Note: the PDK is modified. The flow below ran on IHP SG13G2 with a modified .lib file, in which the cells' delays, pin capacitances and power were randomly rescaled. The results are therefore not those of the original IHP SG13G2. The other PDK files (.lef, .gds, wire RC) are unchanged.

--- src/rtl/rr_session_scheduler_if.sv ---
// rr_session_scheduler_if: request/done inputs and session status outputs of the scheduler.
interface rr_session_scheduler_if #(parameter int N = 4);
    localparam int OW = $clog2(N);
    logic [N-1:0]  req;
    logic [N-1:0]  done;
    logic [N-1:0]  grant;
    logic          busy;
    logic [OW-1:0] owner;
    logic          timeout_pulse;
    modport master(output req, done, input grant, busy, owner, timeout_pulse);
    modport slave(input req, done, output grant, busy, owner, timeout_pulse);
endinterface

--- src/rtl/rr_session_scheduler.sv ---
// rr_session_scheduler: round-robin grant held for a whole session, ended by done,
// dropped request or timeout, followed by a one-cycle release gap.
module rr_session_scheduler #(
    parameter int N           = 4,
    parameter int MAX_SESSION = 16
) (
    input logic                  clk,
    input logic                  rst,
    rr_session_scheduler_if.slave bus
);
    localparam int OW = $clog2(N);
    localparam int CW = $clog2(MAX_SESSION);
    localparam logic [CW-1:0] CNT_LAST = CW'(MAX_SESSION - 1);
    localparam logic [N-1:0]  ONE      = {{(N-1){1'b0}}, 1'b1};
    typedef enum logic [1:0] {IDLE, GRANT, RELEASE} state_t;
    state_t         state;
    logic [OW-1:0]  ptr;
    logic [OW-1:0]  pick;
    logic [CW-1:0]  cnt;
    logic [2*N-1:0] rot;
    logic           fin;
    logic           drop;
    logic           tmo;
    // rot[j] is the request j places after ptr; the lowest set j wins
    always_comb begin
        rot  = {bus.req, bus.req} >> ptr;
        pick = '0;
        for (int j = N - 1; j >= 0; j--)
            if (rot[j]) pick = OW'(int'(ptr) + j >= N ? int'(ptr) + j - N : int'(ptr) + j);
    end
    assign fin  = |(bus.done & bus.grant);
    assign drop = ~|(bus.req & bus.grant);
    assign tmo  = cnt == CNT_LAST;
    always_ff @(posedge clk) begin
        if (rst) begin
            state             <= IDLE;
            bus.grant         <= '0;
            bus.busy          <= 1'b0;
            bus.owner         <= '0;
            bus.timeout_pulse <= 1'b0;
            ptr               <= '0;
            cnt               <= '0;
        end else begin
            bus.timeout_pulse <= 1'b0;
            case (state)
                IDLE: begin
                    if (|bus.req) begin
                        bus.grant <= ONE << pick;
                        bus.busy  <= 1'b1;
                        bus.owner <= pick;
                        cnt       <= '0;
                        state     <= GRANT;
                    end
                end
                GRANT: begin
                    if (fin || drop || tmo) begin
                        bus.grant         <= '0;
                        bus.busy          <= 1'b0;
                        ptr               <= bus.owner == OW'(N - 1) ? '0 : bus.owner + 1'b1;
                        bus.timeout_pulse <= tmo && !fin && !drop;
                        state             <= RELEASE;
                    end else begin
                        cnt <= cnt + 1'b1;
                    end
                end
                RELEASE: state <= IDLE;
                default: state <= IDLE;
            endcase
        end
    end
endmodule

--- src/flat_wrapper.sv ---
// flat-port wrapper written by rule: the top's interface ports become plain ports
module rr_session_scheduler_flat 
#(
    parameter int N           = 4,
    parameter int MAX_SESSION = 16
)
  (clk, rst, bus_req, bus_done, bus_grant, bus_busy, bus_owner, bus_timeout_pulse);
  rr_session_scheduler_if #(.N(N)) bus_i ();
  input logic clk;
  input logic rst;
  input wire logic [$bits(bus_i.req)-1:0] bus_req;
  input wire logic [$bits(bus_i.done)-1:0] bus_done;
  output wire logic [$bits(bus_i.grant)-1:0] bus_grant;
  output wire logic [$bits(bus_i.busy)-1:0] bus_busy;
  output wire logic [$bits(bus_i.owner)-1:0] bus_owner;
  output wire logic [$bits(bus_i.timeout_pulse)-1:0] bus_timeout_pulse;
  assign bus_i.req = bus_req;
  assign bus_i.done = bus_done;
  assign bus_grant = bus_i.grant;
  assign bus_busy = bus_i.busy;
  assign bus_owner = bus_i.owner;
  assign bus_timeout_pulse = bus_i.timeout_pulse;
  rr_session_scheduler #(.N(N), .MAX_SESSION(MAX_SESSION)) u_core (.clk(clk), .rst(rst), .bus(bus_i));
endmodule
--- config.mk ---
export PLATFORM = ihp-sg13g2
export DESIGN_NAME = rr_session_scheduler_flat
export DESIGN_NICKNAME = d
export VERILOG_FILES = /design/src/rtl/rr_session_scheduler_if.sv /design/src/rtl/rr_session_scheduler.sv /design/src/flat_wrapper.sv
export SDC_FILE = /design/constraint.sdc
export NUM_CORES = 1
export LEC_CHECK = 0
export BUFFER_PORTS_ARGS = -buffer_cell sg13g2_buf_2
export CORE_ASPECT_RATIO = 1.1
export CORE_UTILIZATION = 30
export CTS_CLUSTER_SIZE = 7
export DETAILED_ROUTE_END_ITERATION = 10
export GPL_ROUTABILITY_DRIVEN = 0
export GPL_TIMING_DRIVEN = 0
export LIB_FILES = /design/modified/sg13g2_stdcell_typ_1p20V_25C.lib
export SLEW_MARGIN = 10
export SYNTH_ARGS = -nofsm -noshare
export SYNTH_HDL_FRONTEND = slang
export SYNTH_SLANG_ARGS = --single-unit
--- constraint.sdc ---
create_clock -name clk -period 0.8 [get_ports clk]
set_input_delay 0.04 -clock clk [delete_from_list [all_inputs] [get_ports clk]]
set_output_delay 0.04 -clock clk [all_outputs]
set_load 0.01 [all_outputs]
--- ihp-sg13g2_excerpts/config.mk ---
# From ihp-sg13g2/config.mk (excerpt)
# The design's config.mk overrides what is set with ?=.
export DONT_USE_CELLS += \
sg13g2_lgcp_1 \
sg13g2_sighold \
sg13g2_slgcp_1 \
sg13g2_dfrbp_2
export IO_PLACER_V ?= Metal2
export IO_PLACER_H ?= Metal3
export MIN_ROUTING_LAYER    ?= Metal2
export MAX_ROUTING_LAYER    ?= Metal5
--- ihp-sg13g2_excerpts/tech.lef ---
# From ihp-sg13g2/lef/sg13g2_tech.lef (excerpt)
LAYER Metal2
  TYPE ROUTING ;
  DIRECTION VERTICAL ;
  PITCH 0.48 ;
  WIDTH 0.20 ;
END Metal2
LAYER Metal3
  TYPE ROUTING ;
  DIRECTION HORIZONTAL ;
  PITCH 0.42 ;
  WIDTH 0.20 ;
END Metal3
LAYER Metal4
  TYPE ROUTING ;
  DIRECTION VERTICAL ;
  PITCH 0.48 ;
  WIDTH 0.20 ;
END Metal4
LAYER Metal5
  TYPE ROUTING ;
  DIRECTION HORIZONTAL ;
  PITCH 0.42 ;
  WIDTH 0.20 ;
END Metal5
# From ihp-sg13g2/lef/sg13g2_stdcell.lef (excerpt)
SITE CoreSite
  CLASS CORE ;
  SIZE 0.48 BY 3.78 ;
END CoreSite
--- ihp-sg13g2_excerpts/setRC.tcl ---
# From ihp-sg13g2/setRC.tcl (excerpt)
# kohm/um and pF/um, for estimates until the routed wires are extracted.
set_layer_rc -layer Metal2 -resistance 2.53519E-03 -capacitance 1.69121E-04
set_layer_rc -layer Metal3 -resistance 1.54329E-03 -capacitance 1.82832E-04
set_layer_rc -layer Metal4 -resistance 6.31424E-04 -capacitance 1.66454E-04
set_layer_rc -layer Metal5 -resistance 6.84051E-04 -capacitance 8.57431E-05
set_wire_rc -signal -resistance 2.07259E-03 -capacitance 1.73072E-04
set_wire_rc -clock -resistance 2.48603E-03 -capacitance 1.44812E-04
--- ihp-sg13g2_excerpts/modified/cells.lib ---
/* Modified .lib (not the original IHP SG13G2 values) */
/* An excerpt, not the whole library; the values are the modified ones that the flow read. Cells:
   for some kinds of gate, the type with the most instances after synthesis. It also covers part of
   the worst setup path after layout. Some of that path's arcs have their delay table, with only the
   index points near the path's slews and loads. Further tables are examples, with their first few
   index points only. Other cells, attributes and tables are omitted. */
/* /design/modified/sg13g2_stdcell_typ_1p20V_25C.lib (modified) */
library (sg13g2_stdcell_typ_1p20V_25C) {
  delay_model : table_lookup;
  capacitive_load_unit (1,pf);
  leakage_power_unit : "1pW";
  time_unit : "1ns";
  voltage_unit : "1V";
  nom_voltage : 1.2;
  power_lut_template (POWER_7x7ds1) {
    variable_1 : input_transition_time;
    variable_2 : total_output_net_capacitance;
  }
  lu_table_template (TIMING_DELAY_7x7ds1) {
    variable_1 : input_net_transition;
    variable_2 : total_output_net_capacitance;
  }
  power_lut_template (passive_POWER_7x1ds1) {
    variable_1 : input_transition_time;
  }
  cell (sg13g2_a21oi_1) {
    area : 9.072;
    cell_leakage_power : 77.8444;
    pin (Y) {
      direction : "output";
      function : "!((A1*A2)+B1)";
      timing () {
        related_pin : "A2";
        timing_sense : negative_unate;
        timing_type : combinational;
        cell_rise (TIMING_DELAY_7x7ds1) {
          index_1 ("0.0186, 0.0966");
          index_2 ("0.001, 0.0234, 0.039");
          values ( \
            "0.0285717, 0.0969545, 0.143935", \
            "0.0432247, 0.114211, 0.161265" \
          );
        }
      }
      internal_power () {
        related_pin : "B1";
        rise_power (POWER_7x7ds1) {
          index_1 ("0.0186, 0.0966, 0.174");
          index_2 ("0.001, 0.0234");
          values ( \
            "0.00273393, 0.0032794", \
            "0.00266146, 0.00297601", \
            "0.0028492, 0.00288269" \
          );
        }
      }
    }
    pin (A1) {
      direction : "input";
      capacitance : 0.00265225;
    }
    pin (A2) {
      direction : "input";
      capacitance : 0.00268355;
    }
    pin (B1) {
      direction : "input";
      capacitance : 0.0025329;
    }
  }
  cell (sg13g2_and2_1) {
    area : 9.072;
    cell_leakage_power : 105.96;
    pin (X) {
      direction : "output";
      function : "(A*B)";
      timing () {
        related_pin : "A";
        timing_sense : positive_unate;
        timing_type : combinational;
        cell_rise (TIMING_DELAY_7x7ds1) {
          index_1 ("0.0186, 0.0966");
          index_2 ("0.001, 0.0234");
          values ( \
            "0.0364636, 0.0742951", \
            "0.054168, 0.0925348" \
          );
        }
      }
    }
    pin (A) {
      direction : "input";
      capacitance : 0.00249171;
    }
    pin (B) {
      direction : "input";
      capacitance : 0.0024854;
    }
  }
  cell (sg13g2_buf_1) {
    area : 7.2576;
    cell_leakage_power : 94.8726;
    pin (X) {
      direction : "output";
      function : "A";
      timing () {
        related_pin : "A";
        timing_sense : positive_unate;
        timing_type : combinational;
        cell_rise (TIMING_DELAY_7x7ds1) {
          index_1 ("0.0186, 0.0966, 0.174");
          index_2 ("0.001, 0.0234, 0.039");
          values ( \
            "0.0248504, 0.0576575, 0.0794455", \
            "0.0414872, 0.074614, 0.0964375", \
            "0.051894, 0.0853895, 0.107172" \
          );
        }
      }
    }
    pin (A) {
      direction : "input";
      capacitance : 0.00219549;
    }
  }
  cell (sg13g2_dfrbpq_1) {
    area : 48.9888;
    cell_leakage_power : 449.254;
    pin (Q) {
      direction : "output";
      function : "IQ";
      timing () {
        related_pin : "CLK";
        timing_sense : non_unate;
        timing_type : rising_edge;
        cell_rise (TIMING_DELAY_7x7ds1) {
          index_1 ("0.0186, 0.0966");
          index_2 ("0.001, 0.0234");
          values ( \
            "0.0953503, 0.135149", \
            "0.118269, 0.158418" \
          );
        }
      }
    }
    pin (CLK) {
      direction : "input";
      capacitance : 0.0026312;
      internal_power () {
        rise_power (passive_POWER_7x1ds1) {
          index_1 ("0.0186, 0.0966");
          values ( \
            "0.0164597, 0.0158841" \
          );
        }
      }
    }
    pin (D) {
      direction : "input";
      capacitance : 0.00134864;
    }
    pin (RESET_B) {
      direction : "input";
      capacitance : 0.00483233;
    }
    ff (IQ,IQN) {
      clear : "RESET_B'";
      clocked_on : "CLK";
      next_state : "D";
    }
  }
  cell (sg13g2_inv_1) {
    area : 5.4432;
    cell_leakage_power : 50.4026;
    pin (Y) {
      direction : "output";
      function : "!(A)";
      timing () {
        related_pin : "A";
        timing_sense : negative_unate;
        timing_type : combinational;
        cell_rise (TIMING_DELAY_7x7ds1) {
          index_1 ("0.0186, 0.0966, 0.174");
          index_2 ("0.001, 0.0234, 0.039");
          values ( \
            "0.0129558, 0.053485, 0.0807263", \
            "0.025095, 0.0802488, 0.108575", \
            "0.0311594, 0.101449, 0.133079" \
          );
        }
      }
    }
    pin (A) {
      direction : "input";
      capacitance : 0.00312552;
    }
  }
  cell (sg13g2_mux2_1) {
    area : 18.144;
    cell_leakage_power : 214.315;
    pin (X) {
      direction : "output";
      function : "(!S*A0)+(S*A1)";
      timing () {
        related_pin : "A0";
        timing_sense : positive_unate;
        timing_type : combinational;
        cell_rise (TIMING_DELAY_7x7ds1) {
          index_1 ("0.0186, 0.0966, 0.174");
          index_2 ("0.001, 0.0234");
          values ( \
            "0.0645429, 0.122237", \
            "0.0935559, 0.151521", \
            "0.113299, 0.171994" \
          );
        }
      }
    }
    pin (A0) {
      direction : "input";
      capacitance : 0.00233566;
    }
    pin (A1) {
      direction : "input";
      capacitance : 0.00242307;
    }
    pin (S) {
      direction : "input";
      capacitance : 0.00424226;
    }
  }
  cell (sg13g2_nand2_1) {
    area : 7.2576;
    cell_leakage_power : 60.9342;
    pin (Y) {
      direction : "output";
      function : "!(A*B)";
      timing () {
        related_pin : "A";
        timing_sense : negative_unate;
        timing_type : combinational;
        cell_rise (TIMING_DELAY_7x7ds1) {
          index_1 ("0.0186, 0.0966, 0.174");
          index_2 ("0.001, 0.0234, 0.039");
          values ( \
            "0.0124949, 0.0477732, 0.0715528", \
            "0.0240381, 0.0712321, 0.0958601", \
            "0.0297986, 0.0898194, 0.117389" \
          );
        }
      }
    }
    pin (A) {
      direction : "input";
      capacitance : 0.00253962;
    }
    pin (B) {
      direction : "input";
      capacitance : 0.00262075;
    }
  }
  cell (sg13g2_nor2b_1) {
    area : 9.072;
    cell_leakage_power : 117.232;
    pin (Y) {
      direction : "output";
      function : "!(A+!B_N)";
      timing () {
        related_pin : "A";
        timing_sense : negative_unate;
        timing_type : combinational;
        cell_fall (TIMING_DELAY_7x7ds1) {
          index_1 ("0.0186, 0.0966");
          index_2 ("0.001, 0.0234");
          values ( \
            "0.0170546, 0.0574958", \
            "0.0336018, 0.0934346" \
          );
        }
      }
    }
    pin (A) {
      direction : "input";
      capacitance : 0.00333277;
    }
    pin (B_N) {
      direction : "input";
      capacitance : 0.00258316;
    }
  }
  cell (sg13g2_nor4_1) {
    area : 10.8864;
    pin (Y) {
      direction : "output";
      function : "!(A+B+C+D)";
      timing () {
        related_pin : "B";
        timing_sense : negative_unate;
        timing_type : combinational;
        cell_rise (TIMING_DELAY_7x7ds1) {
          index_1 ("0.0186, 0.0966, 0.174");
          index_2 ("0.001, 0.0234, 0.039");
          values ( \
            "0.0865589, 0.294696, 0.437625", \
            "0.106107, 0.315203, 0.458599", \
            "0.11918, 0.331587, 0.475283" \
          );
        }
      }
    }
    pin (A) {
      direction : "input";
      capacitance : 0.00340489;
    }
    pin (B) {
      direction : "input";
      capacitance : 0.00342342;
    }
    pin (C) {
      direction : "input";
      capacitance : 0.00338846;
    }
    pin (D) {
      direction : "input";
      capacitance : 0.00322915;
    }
  }
  cell (sg13g2_o21ai_1) {
    area : 9.072;
    cell_leakage_power : 188.694;
    pin (Y) {
      direction : "output";
      function : "!((A1+A2)*B1)";
      timing () {
        related_pin : "A1";
        timing_sense : negative_unate;
        timing_type : combinational;
        cell_fall (TIMING_DELAY_7x7ds1) {
          index_1 ("0.0966, 0.174");
          index_2 ("0.001, 0.0234");
          values ( \
            "0.065891, 0.158899", \
            "0.0808974, 0.185668" \
          );
        }
      }
      internal_power () {
        related_pin : "B1";
        rise_power (POWER_7x7ds1) {
          index_1 ("0.0186, 0.0966");
          index_2 ("0.001, 0.0234, 0.039");
          values ( \
            "0.00155353, 0.00202463, 0.00201764", \
            "0.00141284, 0.00180812, 0.00184387" \
          );
        }
      }
    }
    pin (A1) {
      direction : "input";
      capacitance : 0.00316926;
    }
    pin (A2) {
      direction : "input";
      capacitance : 0.00314016;
    }
    pin (B1) {
      direction : "input";
      capacitance : 0.00301705;
    }
  }
  cell (sg13g2_or2_1) {
    area : 9.072;
    pin (X) {
      direction : "output";
      function : "(A+B)";
      timing () {
        related_pin : "B";
        timing_sense : positive_unate;
        timing_type : combinational;
        cell_fall (TIMING_DELAY_7x7ds1) {
          index_1 ("0.0186, 0.0966, 0.174");
          index_2 ("0.001, 0.0234, 0.039");
          values ( \
            "0.0576309, 0.101033, 0.125056", \
            "0.0790446, 0.123026, 0.147267", \
            "0.0942322, 0.139229, 0.163626" \
          );
        }
      }
    }
    pin (A) {
      direction : "input";
      capacitance : 0.00311063;
    }
    pin (B) {
      direction : "input";
      capacitance : 0.00289437;
    }
  }
  cell (sg13g2_or3_1) {
    area : 12.7008;
    cell_leakage_power : 120.704;
    pin (X) {
      direction : "output";
      function : "(A+B+C)";
    }
    pin (A) {
      direction : "input";
      capacitance : 0.00326873;
    }
    pin (B) {
      direction : "input";
      capacitance : 0.00318481;
    }
    pin (C) {
      direction : "input";
      capacitance : 0.00302788;
    }
  }
  cell (sg13g2_tiehi) {
    area : 7.2576;
    cell_leakage_power : 38.9043;
    pin (L_HI) {
      direction : "output";
      function : "1";
    }
  }
  cell (sg13g2_xnor2_1) {
    area : 14.5152;
    cell_leakage_power : 185.029;
    pin (Y) {
      direction : "output";
      function : "!(A^B)";
      timing () {
        related_pin : "A";
        timing_sense : non_unate;
        timing_type : combinational;
        cell_rise (TIMING_DELAY_7x7ds1) {
          index_1 ("0.0186, 0.0966, 0.174");
          index_2 ("0.001, 0.0234, 0.039");
          values ( \
            "0.0429729, 0.147268, 0.218314", \
            "0.0647309, 0.172681, 0.244014", \
            "0.0782473, 0.19463, 0.26658" \
          );
        }
      }
    }
    pin (A) {
      direction : "input";
      capacitance : 0.00573423;
    }
    pin (B) {
      direction : "input";
      capacitance : 0.00519008;
    }
  }
}
The following results are with the modified .lib, not the original.
Cells and area after synthesis, for the excerpt's cell types
{ "synth_cells_by_type": {"columns": ["cell", "count", "area_um2"], "rows": [
  ["dfrbpq_1", 16, 783.8],
  ["a21oi_1", 14, 127.0],
  ["o21ai_1", 11, 99.8],
  ["nand2_1", 8, 58.1],
  ["nor2b_1", 5, 45.4],
  ["nor4_1", 4, 43.5],
  ["and2_1", 3, 27.2],
  ["buf_1", 3, 21.8],
  ["or3_1", 2, 25.4],
  ["inv_1", 2, 10.9],
  ["mux2_1", 1, 18.1],
  ["xnor2_1", 1, 14.5],
  ["or2_1", 1, 9.1],
  ["tiehi", 1, 7.3],
  ["types not in the excerpt (15)", 29, 337.3],
  ["total", 101, 1629.2]
]} }

Cell delays on the worst setup path of the routed design
Extracted parasitics: loads include the wires, and delays are computed at the effective capacitance, not at the whole load.
{ "layout_launch": {"path_kind": "flip-flop to flip-flop", "launch_clock_arrival_ns": 0.0856} }
{ "layout_arcs": {"columns": ["cell", "pins", "edges", "input_wire_delay_ns", "in_slew_ns", "fanout", "load_pF", "arc_delay_ns"], "rows": [
  ["dfrbpq_1", "CLK->Q", "rise->rise", 0.0000, 0.0174, 4, 0.0164, 0.1223],
  ["nor2b_1", "A->Y", "rise->fall", 0.0002, 0.0456, 2, 0.0087, 0.0389],
  ["nor4_1", "B->Y", "fall->rise", 0.0000, 0.0306, 2, 0.0091, 0.1646],
  ["o21ai_1", "A1->Y", "rise->fall", 0.0001, 0.1592, 3, 0.0138, 0.1363],
  ["or2_1", "B->X", "fall->fall", 0.0000, 0.0979, 1, 0.0047, 0.0866],
  ["a21oi_1", "A2->Y", "fall->rise", 0.0000, 0.0224, 1, 0.0031, 0.0357]
]} }
{ "layout_path_end": {"arrival_time_ns": 0.6704, "required_time_ns": 0.8128, "slack_ns": 0.1424} }

The following results are with the modified .lib, not the original.
==> impl_metrics.json <==
{
  "die_w_microns": 105,
  "fin_tns_setup_ns": 0,
  "place_ws_ns": 0.142,
  "cp.required_ns": 0.81,
  "clk_pin_slew_worst_paths_ns": 0.02,
  "grtUsageTotal": 0.0412,
  "holdPathStages": 2,
  "ioPinCount": 18,
  "final-hold-violation-count": 0,
  "postRouteAntennaNets": 0,
  "endpoint_kind": "register",
  "routed-via-count": 829,
  "dominantRegCellSynth": "dfrbpq_1",
  "count_of_antenna_diodes_in_the_layout": 0,
  "critPathSlowestCell": "nor4_1",
  "via_density_per_instance": 5.92,
  "crit_fanout": 4,
  "first_global_vias": 810,
  "detail_route.wl_per_cell_microns": 21.8,
  "maxCapViolCount": 0,
  "ctsHtreeMaxLevel": 2,
  "cellPowerDensity_nw_per_um2": 1240,
  "critical_path.top_delay_family": "simple AND/OR/NAND/NOR gates",
  "critPathBufInv": 0,
  "vdd_ir_drop_max_mv": 14.0,
  "layout.nets": 152,
  "fin_total_pwr_mw": 2.46,
  "synth_area_per_cell_sq_um": 16.1,
  "tritoncts_num_sinks": 16,
  "synth-seq-area-share": 0.481,
  "seq_cells_post_synth": 16,
  "grt_first_pass_wirelength_microns": 5180,
  "grt_overflow": 0,
  "timing.hold.worst_endpoint": "u_core.bus.grant[1]$_SDFFE_PP0P_",
  "max_clock_freq_mhz": 1520,
  "netlist_instances": 101,
  "run_status": "finished clean",
  "critPathArrivalTime_ns": 0.67,
  "tritoncts": "built",
  "detailedRoute.firstPassIterationCount": 4,
  "floorplan.core_area_sq_um": 5260,
  "endpoint_of_the_worst_register_to_register_path": "u_core.bus.grant[3]$_SDFFE_PP0P_",
  "post-synth-top-area-fraction": 0.481,
  "finalHoldWorstSlack_ns": 0.0713,
  "pin_count_of_the_biggest_net_entering_global_routing": 9,
  "cts-root-to-sink-buffers": 2,
  "min_from": "rst",
  "final.min_clock_period_ns": 0.658,
  "crit_path_start_kind": "register",
  "dpl.hpwl_microns": 2430,
  "timing.max_slew.rel_slack": 0.916,
  "drt-total-wl_microns": 3050,
  "cts_setup_buffers": 0,
  "yosysUniqueCellTypes": 29,
  "cts_root_buffer": "buf_4",
  "syn_to_layout_area_delta_pct": 21.4,
  "yosys-top-cells-area": "dfrbpq_1 (48%), a21oi_1 (7.8%), o21ai_1 (6.1%)",
  "tap_cells": 0,
  "timing_worst_slew_pin_value_ns": 0.211,
  "cts.hold.buffers_added": 0,
  "fanout_violations": 0,
  "finalSetupViolations": 0,
  "antenna_found_initial": 0,
  "synth.cell_area_sq_um": 1630,
  "yosys_warnings": 1,
  "floorplan.initialDensity": 0.310,
  "drive_above_1_share": 0.193,
  "final_min_period_over_clock_period": 0.822,
  "worst_clock_skew_ns": 0.00165,
  "first_iter_violations": 63,
  "port_buffers": 16,
  "cts-resized-gates": 0,
  "min-delay-path-class": "input pin to register",
  "clock_latency_ns": 0.09,
  "die-area_sq_um": 11800,
  "final-max-slew-violation-count": 0,
  "cts-buffers-inserted": 5,
  "crit_path_cell_trace": "nor2b_1 -> nor4_1 -> o21ai_1 -> or2_1 -> a21oi_1",
  "timing_worst_setup_path_type": "register to register",
  "core.rowCount": 20,
  "slowest_delay_ns": 0.16,
  "critical_path.reg2reg.startpoint": "u_core.ptr[0]$_SDFFE_PP0P_",
  "rrSetupSlack_ns": 0.14,
  "netlist.top_cell.by_area": "dfrbpq_1",
  "die_height_microns": 112,
  "leakagePower_nw": 145,
  "r2r_cells": 5,
  "final_critical_path_setup_slack_ns": 0.142,
  "rsz0062_at_grt": "no",
  "drt_drc_violations_left": 0
}
## placed cells by master, fill, tap and decap left out, types with 3 or more instances in the layout
cell type	count
dfrbpq_1	16
nand2b_1	3
buf_2	17
nor2_1	3
and2_1	3
buf_1	6
o21ai_1	11
tiehi	16
a21oi_1	14
nor3_1	3
nand3_1	3
a22oi_1	4
nand2_1	8
nor4_1	4
buf_4	5
nor2b_1	5
## cell usage after synthesis, types with 2 or more instances
cell type and instances:
nor3_2 2, nor3_1 3, or3_1 2, nand4_1 2, nor4_1 4, buf_1 3
nand2_1 8, a22oi_1 4, nor2_1 3, inv_1 2, dfrbpq_1 16, o21ai_1 11
nor4_2 2, and2_1 3, nand2b_1 3, nor2b_1 5, nand3_1 3, a21oi_1 14
## metrics by stage
| step | instance area, sq um | std cells | util |
|---|---|---|---|
| after floorplan | 1740 | 116 | - |
| after global placement | 1880 | 132 | 0.358 |
| after detailed placement | 1910 | 135 | 0.362 |
| after CTS | 1980 | 140 | 0.376 |
| after global routing | 1980 | 140 | 0.376 |
| final | 1980 | 140 | 0.376 |
## report_power, final
| part | internal [mW] | switching, mW |
|---|---|---|
| sequential | 1.74 | 0.0343 |
| combinational | 0.132 | 0.174 |
| clock | 0.213 | 0.170 |
## state kept, by name, indices dropped and copies added, names as in the netlist
| name | cells |
|---|---|
| u_core.bus.busy | 1 |
| u_core.bus.timeout_pulse | 1 |
| u_core.cnt | 4 |
| u_core.ptr | 2 |
| u_core.bus.owner | 2 |
| u_core.bus.grant | 4 |
| u_core.state | 2 |
## cell families (layout without fill, tap and decap cells)
| kind of cell | count (synthesis) | after routing | synth area share |
|---|---|---|---|
| AND/OR/NAND/NOR | 45 | 45 | 0.286 |
| multiplexers | 1 | 1 | 0.0111 |
| buffers and inverters | 6 | 30 | 0.0256 |
| AO/OA/AOI/OAI | 30 | 30 | 0.174 |
| XOR/XNOR | 2 | 2 | 0.0178 |
| other | 1 | 16 | 0.00445 |
| flip-flops | 16 | 16 | 0.481 |
## area by class of cell
class,instances,area (sq um)
Clock buffer,5,72.6
Buffer,4,30.8
Fill cell,360,3280
Timing Repair Buffer,19,167
Sequential cell,16,784
Inverter,2,10.9
Tie cell,16,116
Multi-Input combinational cell,78,797
## how the worst max path moves through the flow
stage / start / end / slack (ns) / cells past startpoint
floorplan: u_core.ptr[0]$_SDFFE_PP0P_ / u_core.bus.grant[3]$_SDFFE_PP0P_ / 0.24 / 5
global placement: u_core.ptr[0]$_SDFFE_PP0P_ / u_core.bus.grant[3]$_SDFFE_PP0P_ / 0.16 / 5
detailed placement: bus_req[1] / u_core.bus.grant[2]$_SDFFE_PP0P_ / 0.14 / 8
CTS: u_core.ptr[0]$_SDFFE_PP0P_ / u_core.bus.grant[3]$_SDFFE_PP0P_ / 0.14 / 5
global route: u_core.ptr[0]$_SDFFE_PP0P_ / u_core.bus.owner[1]$_SDFFE_PP0P_ / 0.05 / 5
finish: u_core.ptr[0]$_SDFFE_PP0P_ / u_core.bus.grant[3]$_SDFFE_PP0P_ / 0.14 / 5
## per-layer routing
layer / part of all wire / vias up / wire [microns] / track usage
Metal4: 0.024 / 0 / 72 / 0
Metal1: - / 448 / - / -
Metal5: 0 / - / 0 / 0
Metal3: 0.42 / 18 / 1290 / 0.0586
Metal2: 0.55 / 363 / 1680 / 0.113
Note: power is estimated with default switching activity, not from simulation.
